===== config.mk =====
export PLATFORM = asap7
export DESIGN_NAME = pc_unit_flat
export DESIGN_NICKNAME = d
export VERILOG_FILES = /design/src/rtl/pc_unit_if.sv /design/src/rtl/pc_unit.sv /design/src/flat_wrapper.sv
export SDC_FILE = /design/constraint.sdc
export NUM_CORES = 1
export LEC_CHECK = 0
export ABC_CLOCK_PERIOD_IN_PS = 230
export BUFFER_PORTS_ARGS = -buffer_cell BUFx4_ASAP7_75t_R
export CAP_MARGIN = 20
export CORE_MARGIN = 0.5
export CORE_UTILIZATION = 55
export CORNER = BC
export CTS_BUF_LIST = BUFx4_ASAP7_75t_R BUFx8_ASAP7_75t_R BUFx16f_ASAP7_75t_R
export CTS_CLUSTER_DIAMETER = 20
export DETAILED_ROUTE_END_ITERATION = 8
export GPL_ROUTABILITY_DRIVEN = 0
export GPL_TIMING_DRIVEN = 0
export PLACE_DENSITY = 0.9
export SLEW_MARGIN = 25
export SYNTH_ARGS = -nofsm -noshare
export SYNTH_HDL_FRONTEND = slang
export SYNTH_SLANG_ARGS = --single-unit

===== constraint.sdc =====
# times in ps, capacitances in fF
create_clock -name clock -period 230 [get_ports clock]
set_input_delay 11.5 -clock clock [delete_from_list [all_inputs] [get_ports clock]]
set_output_delay 11.5 -clock clock [all_outputs]
set_load 10 [all_outputs]

===== src/rtl/pc_unit_if.sv =====
// Control/status bundle between the branch/control logic and the program-counter unit.
interface pc_unit_if #(
  parameter int unsigned WIDTH     = 16,
  parameter int unsigned RAS_DEPTH = 4
);
  localparam int unsigned CNT_W = $clog2(RAS_DEPTH + 1);

  logic             stall;
  logic             redirect;
  logic [WIDTH-1:0] redirect_target;
  logic             branch;
  logic             jump;
  logic             call;
  logic             ret;
  logic [WIDTH-1:0] target;
  logic             err_clear;

  logic [WIDTH-1:0] pc;
  logic [CNT_W-1:0] ras_count;
  logic             ras_empty;
  logic             ras_full;
  logic             ras_overflow;
  logic             ras_underflow;

  modport master (
    output stall, redirect, redirect_target, branch, jump, call, ret, target, err_clear,
    input  pc, ras_count, ras_empty, ras_full, ras_overflow, ras_underflow
  );

  modport slave (
    input  stall, redirect, redirect_target, branch, jump, call, ret, target, err_clear,
    output pc, ras_count, ras_empty, ras_full, ras_overflow, ras_underflow
  );
endinterface


===== src/rtl/pc_unit.sv =====
// Fetch program counter with prioritised next-PC select and a circular return-address stack.
module pc_unit #(
  parameter int unsigned          WIDTH        = 16,
  parameter logic [WIDTH-1:0]     RESET_VECTOR = '0,
  parameter int unsigned          STEP         = 1,
  parameter int unsigned          RAS_DEPTH    = 4
) (
  input  logic          clock,
  input  logic          reset,
  pc_unit_if.slave      bus
);
  localparam int unsigned CNT_W = $clog2(RAS_DEPTH + 1);
  localparam int unsigned PTR_W = (RAS_DEPTH > 1) ? $clog2(RAS_DEPTH) : 1;
  localparam logic [WIDTH-1:0] STEP_W   = WIDTH'(STEP);
  localparam logic [CNT_W-1:0] DEPTH_C  = CNT_W'(RAS_DEPTH);
  localparam logic [PTR_W-1:0] LAST_PTR = PTR_W'(RAS_DEPTH - 1);

  logic [WIDTH-1:0] ras [RAS_DEPTH];

  logic [WIDTH-1:0] pc_q, pc_d;
  logic [CNT_W-1:0] count_q, count_d;
  logic [PTR_W-1:0] ptr_q, ptr_d;
  logic             overflow_q, underflow_q;

  logic [WIDTH-1:0] pc_inc;
  logic [PTR_W-1:0] ptr_inc, ptr_dec;
  logic             push;
  logic             overflow_set, underflow_set;
  logic             ras_empty_w, ras_full_w;

  assign pc_inc      = pc_q + STEP_W;
  assign ptr_inc     = (ptr_q == LAST_PTR) ? '0 : ptr_q + PTR_W'(1);
  assign ptr_dec     = (ptr_q == '0) ? LAST_PTR : ptr_q - PTR_W'(1);
  assign ras_empty_w = (count_q == '0);
  assign ras_full_w  = (count_q == DEPTH_C);

  always_comb begin
    pc_d          = pc_q;
    count_d       = count_q;
    ptr_d         = ptr_q;
    push          = 1'b0;
    overflow_set  = 1'b0;
    underflow_set = 1'b0;

    if (bus.redirect) begin
      pc_d = bus.redirect_target;
    end else if (!bus.stall) begin
      if (bus.ret) begin
        if (ras_empty_w) begin
          pc_d          = pc_inc;
          underflow_set = 1'b1;
        end else begin
          pc_d    = ras[ptr_dec];
          count_d = count_q - CNT_W'(1);
          ptr_d   = ptr_dec;
        end
      end else if (bus.call) begin
        // A full stack has its write pointer on the oldest entry, so the push overwrites it.
        push  = 1'b1;
        ptr_d = ptr_inc;
        pc_d  = bus.target;
        if (ras_full_w) overflow_set = 1'b1;
        else            count_d      = count_q + CNT_W'(1);
      end else if (bus.jump || bus.branch) begin
        pc_d = bus.target;
      end else begin
        pc_d = pc_inc;
      end
    end
  end

  always_ff @(posedge clock or negedge reset) begin
    if (!reset) begin
      pc_q        <= RESET_VECTOR;
      count_q     <= '0;
      ptr_q       <= '0;
      overflow_q  <= 1'b0;
      underflow_q <= 1'b0;
    end else begin
      pc_q        <= pc_d;
      count_q     <= count_d;
      ptr_q       <= ptr_d;
      overflow_q  <= overflow_set  | (overflow_q  & ~bus.err_clear);
      underflow_q <= underflow_set | (underflow_q & ~bus.err_clear);
    end
  end

  always_ff @(posedge clock) begin
    if (push) ras[ptr_q] <= pc_inc;
  end

  assign bus.pc            = pc_q;
  assign bus.ras_count     = count_q;
  assign bus.ras_empty     = ras_empty_w;
  assign bus.ras_full      = ras_full_w;
  assign bus.ras_overflow  = overflow_q;
  assign bus.ras_underflow = underflow_q;
endmodule


===== src/flat_wrapper.sv =====
// flat-port wrapper written by rule: the top's interface ports become plain ports
module pc_unit_flat 
#(
  parameter int unsigned          WIDTH        = 16,
  parameter logic [WIDTH-1:0]     RESET_VECTOR = '0,
  parameter int unsigned          STEP         = 1,
  parameter int unsigned          RAS_DEPTH    = 4
)
  (clock, reset, bus_stall, bus_redirect, bus_redirect_target, bus_branch, bus_jump, bus_call, bus_ret, bus_target, bus_err_clear, bus_pc, bus_ras_count, bus_ras_empty, bus_ras_full, bus_ras_overflow, bus_ras_underflow);
  pc_unit_if #(.WIDTH(WIDTH), .RAS_DEPTH(RAS_DEPTH)) bus_i ();
  input  logic clock;
  input  logic reset;
  input wire logic [$bits(bus_i.stall)-1:0] bus_stall;
  input wire logic [$bits(bus_i.redirect)-1:0] bus_redirect;
  input wire logic [$bits(bus_i.redirect_target)-1:0] bus_redirect_target;
  input wire logic [$bits(bus_i.branch)-1:0] bus_branch;
  input wire logic [$bits(bus_i.jump)-1:0] bus_jump;
  input wire logic [$bits(bus_i.call)-1:0] bus_call;
  input wire logic [$bits(bus_i.ret)-1:0] bus_ret;
  input wire logic [$bits(bus_i.target)-1:0] bus_target;
  input wire logic [$bits(bus_i.err_clear)-1:0] bus_err_clear;
  output wire logic [$bits(bus_i.pc)-1:0] bus_pc;
  output wire logic [$bits(bus_i.ras_count)-1:0] bus_ras_count;
  output wire logic [$bits(bus_i.ras_empty)-1:0] bus_ras_empty;
  output wire logic [$bits(bus_i.ras_full)-1:0] bus_ras_full;
  output wire logic [$bits(bus_i.ras_overflow)-1:0] bus_ras_overflow;
  output wire logic [$bits(bus_i.ras_underflow)-1:0] bus_ras_underflow;
  assign bus_i.stall = bus_stall;
  assign bus_i.redirect = bus_redirect;
  assign bus_i.redirect_target = bus_redirect_target;
  assign bus_i.branch = bus_branch;
  assign bus_i.jump = bus_jump;
  assign bus_i.call = bus_call;
  assign bus_i.ret = bus_ret;
  assign bus_i.target = bus_target;
  assign bus_i.err_clear = bus_err_clear;
  assign bus_pc = bus_i.pc;
  assign bus_ras_count = bus_i.ras_count;
  assign bus_ras_empty = bus_i.ras_empty;
  assign bus_ras_full = bus_i.ras_full;
  assign bus_ras_overflow = bus_i.ras_overflow;
  assign bus_ras_underflow = bus_i.ras_underflow;
  pc_unit #(.WIDTH(WIDTH), .RESET_VECTOR(RESET_VECTOR), .STEP(STEP), .RAS_DEPTH(RAS_DEPTH)) u_core (.clock(clock), .reset(reset), .bus(bus_i));
endmodule

==> key figures, run 1 <==
Setup path
  • Worst path bufs/invs: 2
  • CP Cell Sequence: OR4x1, BUFx6f, OR4x1, XNOR2x2, AND2x2, OA21x2, BUFx2
  • CP startpoint kind: register
  • Crit-path leading delay family: simple AND/OR/NAND/NOR gates
  • CP dominant cell by count: OR4x1
  • CP required: 266 ps
  • Critical Path AT: around 260 ps
  • Setup slack, reg-to-reg: 3 ps
  • Max incr delay on CP: 55 ps
  • Crit path max fanout: 10
  • Critical Path End Type: register
  • Crit Path Category: register to register
  • CP max-delay cell: DFFASRHQNx1

Final layout
  • Fill count: roughly 540
  • Synth-to-layout area growth: 21.0%
  • Diodes inserted: 0
  • Area of the multi-input gates: 35.8 um^2
  • Share of cells above drive strength 1: 44.8%
  • Final Net Count: 709
  • Reg area: 27.4 um^2
  • Non-filler cells, final: about 750

Detailed routing
  • DR pass1 iterations: 4
  • DR WL/cell: between 2 and 2.5 um
  • DRC Markers: 0
  • Antenna Nets Post-Route: 0
  • Vias: 5479
  • Post-Route WL: 1550 um
  • DR iter-0 viols: 118
  • Vias per std cell: approximately 7.3

Die
  • IO Pins: 64
  • Initial Util: a little under three fifths
  • Die height: between 10 and 15 um
  • Core Area: 123 um^2
  • Row count: 41
  • Chip width: 12.2 um
  • Die Area: 148 um^2

STA
  • Setup Total Neg Slack: 0 ps
  • Setup-failing EPs final: 0
  • Fmax: 4.41 GHz
  • Max-slew violations: 0
  • Slew HR: 74.1%
  • Final Cycle Share: 98.6%
  • Actual slew at the worst max-slew pin: just over 80 ps
  • Final min period: about 230 ps
  • RSZ-0062 raised after global routing: no
  • Setup ws final: 3.17 ps
  • Hold Violations, Final: 0
  • Clock Skews: 3.43 ps

Place
  • Place WS: around 12 ps
  • Number of port buffers: 63
  • Final HPWL DP: around 1200 um
  • Placed cells: ~700

Yosys
  • Share of the synthesized area in the top cell type: 27.2%
  • Seq/Total Area, Yosys: roughly two fifths
  • Cell variety after synth: 31
  • Yosys warns: 1
  • Cell taking the most area after synthesis: DFFHQNx1
  • Mean Syn Cell Area: approximately 0.13 um^2
  • Synth Instances: 530
  • Mapped Area: 68.5 um^2
  • Most area-consuming cells after synthesis: DFFHQNx1, DFFASRHQNx1, OA21x2
  • Post-synthesis register bit count: 87

Global routing
  • Vias in the first global route: 5035
  • First-pass GRT wire length: 2440 um
  • M4 Resource Use GR: 2.29%
  • Total grt overflow: 0
  • Grt peak-use layer: M2
  • M3 Usage GRT: approximately 27%
  • Largest net degree at the start of global routing: 24
  • All-Layer GR Usage: between 10% and 20%
  • GR Util M2: 30.1%

Flow run
  • Max-cap viol count: 0

Clock network
  • Total CTS buffers: 9
  • Clock sinks: just under 90
  • CTS Root Cell: BUFx4
  • H-Tree Depth: 3
  • TritonCTS clock tree: done
  • Clock latency on the worst-skew pair: 49 ps
  • Clock transition at path regs: slightly below 20 ps
  • Clock Path Buffers: 2

Outcome
  • Status: finished clean

Power
  • Pwr per Cell Area: 35400 nW/um^2
  • Maximum VDD drop: 16700 uV
  • Pleak: about 49 nW

Worst hold path
  • HP Class: input pin to register
-- cell families (layout without fill, tap and decap cells) --
kind of cell	count (synthesis)	count (layout)	share of synthesized area, %
and+or+nand+nor	157	157	20.8
xor gates and xnor gates	18	18	4.25
other	1	23	0.0638
DFF	87	87	39.9
buffers and inverters	91	211	7.76
AOI/OAI and AO/OA	176	176	27.2
-- worst paths after layout --
path                                       start                end  cells past startpoint
max in group asynchronous                  reset  u_core.bus.pc[13]                      4
worst min register to register  u_core.ras[2][1]   u_core.ras[2][1]                      2
worst min-delay path               bus_target[3]   u_core.bus.pc[3]                      3
worst max register to register  u_core.bus.pc[2]  u_core.bus.pc[13]                      7
min in group asynchronous                  reset    u_core.ptr_q[1]                      4
worst max-delay path            u_core.bus.pc[2]  u_core.bus.pc[13]                      7
-- synth_stat cells --
cell type,instances
AND2x2,20
AND3x1,8
AND4x1,10
AND5x1,1
AO21x1,49
AO221x1,11
AO22x1,8
AO32x1,1
BUFx2,25
BUFx3,9
BUFx6f,2
DFFASRHQNx1,23
DFFHQNx1,64
INVx1,54
INVx2,1
NAND2x1,66
NAND3x1,1
NOR2x1,11
NOR3x1,2
OA211x2,30
OA21x2,65
OA22x2,1
OA33x2,1
OAI21x1,10
OR2x2,12
OR3x1,19
OR4x1,7
TIEHIx1,1
XNOR2x1,2
XNOR2x2,15
XOR2x2,1
-- where the power goes --
part	switching, W	internal [W]	total (W)
Clock	0.000196	0.000123	0.000320
Combinational	0.000711	0.000759	0.00147
Sequential	0.000173	0.000973	0.00115
-- through the flow --
step	utilization (%)	instance area (um^2)	total power (W)	hold slack [ps]
global route	67.7	82.9	0.00301	0.954
floorplan	-	69.5	0.00237	-5.40
CTS	67.2	82.3	0.00291	2.04
detailed placement	63.9	78.3	0.00259	17.6
global placement	63.9	78.3	0.00257	18.0
finish	67.7	82.9	0.00294	2.49
-- state kept, by name, indices dropped and copies added, names as in the netlist --
name,flops
u_core.bus.pc,16
u_core.bus.ras_count,3
u_core.bus.ras_underflow,1
u_core.ras,64
u_core.bus.ras_overflow,1
u_core.ptr_q,2
-- what timing repair did --
| action | in CTS | in global routing |
|---|---|---|
| hold buffers | 35 | 0 |
| resized for setup | 0 | 0 |
| setup buffers | 0 | 7 |
| endpoints found under the setup margin | 0 | 1 |
| hold endpoints to repair | 41 | 0 |
-- layout make-up --
class                   count  area share, %
flip-flops and latches     87           33.0
tie cells                  23           1.21
plain buffers              36           3.50
repair buffers            105           11.6
multi-input cells         351           43.2
clock buffers              10           1.32
clock inverters             5          0.404
inverters                  55           2.92
well taps                  82           2.88
-- layer usage --
metal	vias up	wire length, um
M1	2059	-
M4	51	216
M7	-	0
M5	2	36
M3	487	790
M6	0	0
M2	2880	507
-- tightest hold or removal path: cells and delay by family --
kind                   cells  cell delay, ps
AO/OA/AOI/OAI              2              38
buffers and inverters      1              15
-- cell usage in the layout, fill, tap and decap left out, drive strengths merged, types with 10 or more instances in the layout --
| cell | synthesis | final |
|---|---|---|
| BUF | 36 | 151 |
| DFFHQN | 64 | 64 |
| INV | 55 | 60 |
| XNOR2 | 17 | 17 |
| AND4 | 10 | 10 |
| NAND2 | 66 | 66 |
| AO221 | 11 | 11 |
| OR3 | 19 | 19 |
| AO21 | 49 | 49 |
| DFFASRHQN | 23 | 23 |
| AND2 | 20 | 20 |
| OR2 | 12 | 12 |
| NOR2 | 11 | 11 |
| OAI21 | 10 | 10 |
| OA211 | 30 | 30 |
| TIEHI | 1 | 23 |
| OA21 | 65 | 65 |
Note: power is estimated with default switching activity, not from simulation.
==> run 2: changes to the inputs <==
- ABC_AREA: default -> 1
- PLACE_DENSITY: 0.9 -> 0.89
==> run 2 against run 1 <==
Effect of this change: cell area increased by 8.1%; maximum frequency increased by 2.8%; cell count increased by 8.6%; via count increased by 3.0%; clock-buffer cell count increased by 3; non-clock buffer count increased by 3; sequential share of layout area decreased by 2.5 points; hold slack got worse by 3.0 ps; the run now ends with hold timing unresolved.
==> key figures, run 2 <==
Outcome
  • Status: complete, but fails checks
  • Failing checks: hold timing

Clock network
  • Setup Fix Bufs, Post-CTS: 0 (unchanged)
  • CTS Root Cell: BUFx4
  • Total CTS buffers: 9 (unchanged)
  • H-Tree Depth: 3 (unchanged)
  • Clock transition at path regs: 20 ps (about the same)
  • Clock Path Buffers: 2 (unchanged)
  • TritonCTS clock tree: done
  • Clock sinks: 87 (unchanged)
  • Clock latency on the worst-skew pair: 50 ps (about the same)

Global routing
  • All-Layer GR Usage: 13.1% (+0.26 points)
  • Vias in the first global route: 5311 (+5.5%)
  • Total grt overflow: 0 (unchanged)
  • Largest net degree at the start of global routing: 24 (unchanged)
  • First-pass GRT wire length: 2610 um (+6.9%)

STA
  • Fmax: 4.53 GHz (+2.8%)
  • RSZ-0062 raised after global routing: no
  • Final min period: 221 ps (-6.18 ps)
  • Actual slew at the worst max-slew pin: 86.3 ps (+3.48 ps)
  • Max-slew violations: 0 (unchanged)
  • Setup ws final: 9.35 ps (+6.18 ps)
  • Setup-failing EPs final: 0 (unchanged)
  • Hold Violations, Final: 2 (+2)
  • Clock Skews: 4.47 ps (+1.04 ps)
  • Final Cycle Share: 95.9% (-2.7 points)
  • Slew HR: 73.0% (-1.1 points)
  • Setup Total Neg Slack: 0 ps (unchanged)
  • Worst hold margin: -0.517 ps (-3.00 ps)

Power
  • Maximum VDD drop: 9540 uV (-43%)
  • Logic pwr share: 50.3% (+0.2 points)
  • Net switching power: 0.00129 W (+20%)
  • Pleak: 50.7 nW (+3.1%)
  • Tot Pwr: 0.00315 W (+7.2%)
  • Net Sw Frac: 41.1% (+4.3 points)
  • Clock share of power: 11.8% (+0.9 points)
  • Sequential share of power: 37.9% (-1.1 points)
  • Pwr per Cell Area: 35100 nW/um^2 (-0.82%)
  • Internal: 0.00185 W (-0.12%)

Worst hold path
  • HP Class: input pin to asynchronous set/reset pin

Detailed routing
  • DRC Markers: 0 (unchanged)
  • Vias: 5641 (+3.0%)
  • DR iter-0 viols: 99 (-16%)
  • Antenna Nets Post-Route: 0 (unchanged)
  • Vias per std cell: 6.89 (-5.2%)
  • DR pass1 iterations: 4 (unchanged)
  • Post-Route WL: 1640 um (+5.9%)
  • Detailed-routing wirelength on M2: 560 um (+10%)
  • M3 WL: 826 um (+4.6%)
  • DR WL/cell: 2.00 um (-2.5%)
  • Routed M4 length: 203 um (-6.0%)

Final layout
  • Reg area: 27.4 um^2 (unchanged)
  • Most frequent cells in the layout: NOR2x1, BUFx4, BUFx2, AO21x1, DFFHQNx1
  • Diodes inserted: 0 (unchanged)
  • Area of the multi-input gates: 40.7 um^2 (+14%)
  • Non-filler cells, final: 819 (+8.6%)
  • Most common cell after layout, fill and taps aside: NOR2x1
  • Largest reg by FF count: u_core.ras
  • Final core occ: 68.4% (+0.71 points)
  • Share of cells above drive strength 1: 31.8% (-13 points)
  • Synth-to-layout area growth: 21.1%
  • Fill count: 622 (+14%)
  • Max FFs per register: 64 (unchanged)
  • Final Net Count: 771 (+8.7%)

Setup path
  • CP dominant cell by count: NOR2x2
  • Crit-path leading delay family: simple AND/OR/NAND/NOR gates
  • CP max-delay cell: DFFASRHQNx1
  • Crit Path Category: register to register
  • Critical Path AT: 257 ps (-6 ps)
  • Setup slack, reg-to-reg: 9 ps (+6 ps)
  • CP Cell Sequence: BUFx6f, NOR2x2, NAND2x2, NOR2x2, AND2x2, NOR2x1, AOI21x1, OAI21x1, BUFx2
  • Worst path bufs/invs: 2 (unchanged)
  • CP required: 266 ps (about the same)
  • Critical Path End Type: register
  • Worst r2r src: u_core.bus.pc[0]
  • Max incr delay on CP: 45 ps (-9 ps)
  • CP startpoint kind: register
  • Reg2reg path depth: 9 (+2)
  • Crit path max fanout: 7 (-3)
  • RR Endpoint: u_core.bus.pc[13]

Place
  • Place WS: 16.0 ps (+4.22 ps)
  • Number of port buffers: 61 (-3.2%)
  • Placed cells: 745 (+6.9%)
  • Final HPWL DP: 1210 um (+4.4%)

Die
  • Core Area: 131 um^2 (+6.9%)
  • Row count: 42 (+2.4%)
  • Die Area: 159 um^2 (+7.2%)
  • Initial Util: 56.4% (+0.51 points)
  • Chip width: 12.6 um (+3.6%)
  • Die height: 12.6 um (+3.6%)
  • IO Pins: 64 (unchanged)

Yosys
  • Count leader, synth: NOR2x1
  • Mapped Area: 74.0 um^2 (+7.9%)
  • Ys async rst share: 26.4% (unchanged)
  • Most area-consuming cells after synthesis: DFFHQNx1, DFFASRHQNx1, OAI21x1
  • Yosys warns: 1 (unchanged)
  • Cell variety after synth: 34 (+9.7%)
  • Share of the synthesized area in the top cell type: 25.2% (-2.0 points)
  • Seq/Total Area, Yosys: 37.0% (-2.9 points)
  • Synth top cells by count: NOR2x1, AO21x1, DFFHQNx1
  • Post-synthesis register bit count: 87 (unchanged)
  • Top FF cell, synth: DFFHQNx1
  • Mean Syn Cell Area: 0.128 um^2 (-1.0%)
  • Cell taking the most area after synthesis: DFFHQNx1
  • Synth Instances: 578 (+9.1%)

Flow run
  • Max-cap viol count: 0 (unchanged)
run 2: cell types whose count changed after synthesis, moves of 19 or more:
| cell | before | now |
|---|---|---|
| OA21x2 | 65 | 10 |
| AOI21x1 | 0 | 23 |
| OR3x1 | 19 | 0 |
| OA211x2 | 30 | 0 |
| OAI21x1 | 10 | 62 |
| NOR2x1 | 11 | 79 |
run 2: logic make-up after synthesis:
logic type	Yosys count	share of synthesized area (%)
other	1	0.0591
XOR/XNOR	14	3.04
AND/OR/NAND/NOR	192	24.4
buffers and inverters	97	7.94
AO/OA/AOI/OAI	187	27.5
flip-flops	87	37.0
run 2: final cells by class:
class / instances / share of cell area (%)
buffer: 25 / 2.78
clock buffer: 13 / 1.72
clock inverter: 3 / 0.228
inverter: 72 / 3.79
multi-input combinational: 393 / 45.4
sequential: 87 / 30.6
tap: 84 / 2.73
tie: 23 / 1.12
timing repair buffer: 119 / 11.7
run 2: worst max path at each step:
stage                             from                 endpoint  slack, ps  depth (start not counted)
4_1_cts                u_core.ptr_q[0]        u_core.bus.pc[11]          2                          7
3_5_place_dp           u_core.ptr_q[0]        u_core.ras[0][15]         16                          6
3_3_place_gp           u_core.ptr_q[0]        u_core.ras[0][13]         19                          6
5_1_grt               u_core.bus.pc[0]        u_core.bus.pc[13]          2                          9
6_report              u_core.bus.pc[0]        u_core.bus.pc[13]          9                          9
2_1_floorplan  u_core.bus.ras_count[2]  u_core.bus.ras_count[0]          9                          5
run 2: layer usage:
layer	vias up	global-route usage (%)	share of wire, %
M7	-	0	0
M4	63	3.58	12
M6	0	0	0
M3	426	26.7	50
M1	2156	-	-
M5	0	4.21	3.1
M2	2996	29.4	34
run 2: stage by stage:
stage,instance area (um^2),hold WS (ps)
after floorplan,74.9,-5.40
after global placement,83.6,20.6
after detailed placement,83.6,20.7
after CTS,89.5,0.494
after global routing,89.6,0.704
final,89.6,-0.517
run 2: worst register-to-register path, delay by kind of cell (launching register included):
kind,cells,stage delay (ps)
and+or+nand+nor,5,106
DFF,1,45
buffers and inverters,2,31
AOI/OAI and AO/OA,2,26
run 2: power groups by stage:
stage / Clock (W) / Combinational [W] / Sequential, W
after floorplan: 0 / 0.00131 / 0.00120
after global placement: 0 / 0.00151 / 0.00121
after detailed placement: 0 / 0.00153 / 0.00122
after CTS: 0.000368 / 0.00158 / 0.00119
after global routing: 0.000385 / 0.00164 / 0.00121
final: 0.000370 / 0.00158 / 0.00119
run 2: timing repair:
action	in CTS	in global routing
endpoints found under the setup margin	0	7
endpoints found under the hold margin	42	1
resized for setup	0	1
hold buffers	57	1
==> run 3: changes to the inputs <==
- MAX_ROUTING_LAYER: default -> M5
==> run 3 against run 2 <==
Effect of this change: core utilization did not move; highest routed layer unchanged; sequential share of layout area did not move; clock skew fell by 0.54 ps; register-to-register slack barely moved; global-route usage rose by 4.0 points; sequential power barely moved; clock power barely moved; the flow still finishes with violations (hold timing); setup slack got worse by 0.12 ps; cell area did not move; via count fell by 0.37%; critical path type unchanged.
==> key figures, run 3 (same netlist as run 2, synthesis figures left out) <==
Die
  • Die Area: 159 um^2 (unchanged)
  • IO Pins: 64 (unchanged)
  • Die height: 12.6 um (unchanged)
  • Chip width: 12.6 um (unchanged)
  • Core Area: 131 um^2 (unchanged)
  • Row count: 42 (unchanged)
  • Initial Util: 56.4% (unchanged)

STA
  • Slew HR: 73.0% (about the same)
  • Actual slew at the worst max-slew pin: 86.4 ps (+0.0663 ps)
  • Setup-failing EPs final: 0 (unchanged)
  • Final min period: 221 ps (+0.123 ps)
  • Hold Violations, Final: 3 (+1)
  • Clock Skews: 3.93 ps (-0.538 ps)
  • Final Cycle Share: 96.0% (about the same)
  • Worst hold margin: -0.379 ps (+0.137 ps)
  • RSZ-0062 raised after global routing: no
  • Fmax: 4.53 GHz (about the same)
  • Setup Total Neg Slack: 0 ps (unchanged)
  • Max-slew violations: 0 (unchanged)

Clock network
  • Clock latency on the worst-skew pair: 50 ps (about the same)
  • Setup Fix Bufs, Post-CTS: 0 (unchanged)
  • H-Tree Depth: 3 (unchanged)
  • Clock Path Buffers: 2 (unchanged)
  • Clock transition at path regs: 21 ps (about the same)
  • TritonCTS clock tree: done
  • Clock sinks: 87 (unchanged)
  • CTS Root Cell: BUFx4
  • Total CTS buffers: 9 (unchanged)

Power
  • Pwr per Cell Area: 35100 nW/um^2 (about the same)
  • Pleak: 50.7 nW (about the same)
  • Tot Pwr: 0.00314 W (about the same)
  • Maximum VDD drop: 9560 uV (+0.21%)

Global routing
  • First-pass GRT wire length: 2600 um (-0.15%)
  • Vias in the first global route: 5292 (-0.36%)
  • Largest net degree at the start of global routing: 24 (unchanged)
  • Total grt overflow: 0 (unchanged)
  • All-Layer GR Usage: 17.1% (+4.0 points)

Setup path
  • Crit path max fanout: 7 (unchanged)
  • Critical Path End Type: register
  • CP startpoint kind: register
  • CP required: 266 ps (about the same)
  • Crit Path Category: register to register
  • Critical Path AT: 257 ps (about the same)

Worst hold path
  • HP Class: input pin to asynchronous set/reset pin

Final layout
  • Diodes inserted: 0 (unchanged)
  • Most frequent cells in the layout: NOR2x1, BUFx4, BUFx2, AO21x1, DFFHQNx1
  • Synth-to-layout area growth: 21.1% (unchanged)
  • Final Net Count: 771 (unchanged)
  • Largest reg by FF count: u_core.ras
  • Max FFs per register: 64 (unchanged)
  • Share of cells above drive strength 1: 31.8% (unchanged)
  • Most common cell after layout, fill and taps aside: NOR2x1

Detailed routing
  • DRC Markers: 0 (unchanged)
  • DR iter-0 viols: 138 (+39%)
  • Post-Route WL: 1640 um (unchanged)
  • Vias: 5620 (-0.37%)
  • DR pass1 iterations: 4 (unchanged)
  • Vias per std cell: 6.86 (-0.37%)
  • Antenna Nets Post-Route: 0 (unchanged)
  • DR WL/cell: 2.00 um (unchanged)

Place
  • Number of port buffers: 61 (unchanged)
  • Final HPWL DP: 1210 um (unchanged)

Outcome
  • Failing checks: hold timing
  • Status: complete, but fails checks

Flow run
  • Max-cap viol count: 0 (unchanged)
-- run 3: cell counts in the layout (fill, tap and decap cells not counted) --
No cell type changed its count.
-- run 3: path summary, 6_finish.rpt --
check / start / slack, ps / end / cells after the start
max in group asynchronous: reset / 209 / u_core.bus.pc[10] / 3
setup / recovery: u_core.bus.pc[0] / 9 / u_core.bus.pc[13] / 9
setup reg to reg: u_core.bus.pc[0] / 9 / u_core.bus.pc[13] / 9
hold reg to reg: u_core.ras[2][11] / 45 / u_core.ras[2][11] / 2
hold / removal: reset / -0.4 / u_core.bus.pc[0] / 3
min in group clock: bus_redirect_target[11] / 3 / u_core.bus.pc[11] / 5
-- run 3: metrics by stage --
step | cell area (um^2) | hold slack, ps | utilization (%) | worst slack [ps] | std cells
floorplan | 74.9 | -5.40 | - | 8.86 | 600
global placement | 83.6 | 20.6 | 63.8 | 18.9 | 745
detailed placement | 83.6 | 20.7 | 63.8 | 15.9 | 745
CTS | 89.5 | 0.478 | 68.3 | 4.00 | 818
global route | 89.6 | 0.664 | 68.4 | 2.25 | 819
finish | 89.6 | -0.379 | 68.4 | 9.23 | 819
-- run 3: final cells by class --
| cell class | count | area [um^2] |
|---|---|---|
| Clock inverter | 3 | 0.204 |
| Multi-Input combinational cell | 393 | 40.7 |
| Inverter | 72 | 3.40 |
| Buffer | 25 | 2.49 |
| Tap cell | 84 | 2.45 |
| Tie cell | 23 | 1.01 |
| Sequential cell | 87 | 27.4 |
| Timing Repair Buffer | 119 | 10.5 |
| Fill cell | 625 | 41.5 |
| Clock buffer | 13 | 1.55 |
-- run 3: where the power goes --
| part | switching (W) | leakage (nW) | internal, W | total [W] |
|---|---|---|---|---|
| sequential | 0.000192 | 12.4 | 0.00100 | 0.00119 |
| clock | 0.000200 | 1.37 | 0.000169 | 0.000369 |
| combinational | 0.000900 | 37.0 | 0.000683 | 0.00158 |
-- run 3: repair_timing --
item | 4_1_cts | 5_1_grt
gates resized for setup | 0 | 1
hold endpoints to repair | 42 | 1
hold buffers | 57 | 1
setup endpoints to repair | 0 | 6
-- run 3: critical path, stage by stage (launching register included) --
cell	delay (ps)
DFFASRHQNx1	46
BUFx6f	17
NOR2x2	12
NAND2x2	25
NOR2x2	22
AND2x2	20
NOR2x1	19
AOI21x1	14
OAI21x1	11
BUFx2	14
-- run 3: metal layers --
layer | GRT usage, % | vias to the layer above | wire length [um]
M1 | - | 2156 | -
M4 | 3.16 | 58 | 195
M7 | - | - | 0
M5 | 4.19 | 0 | 51
M3 | 26.9 | 452 | 825
M6 | - | 0 | 0
M2 | 29.7 | 2954 | 569
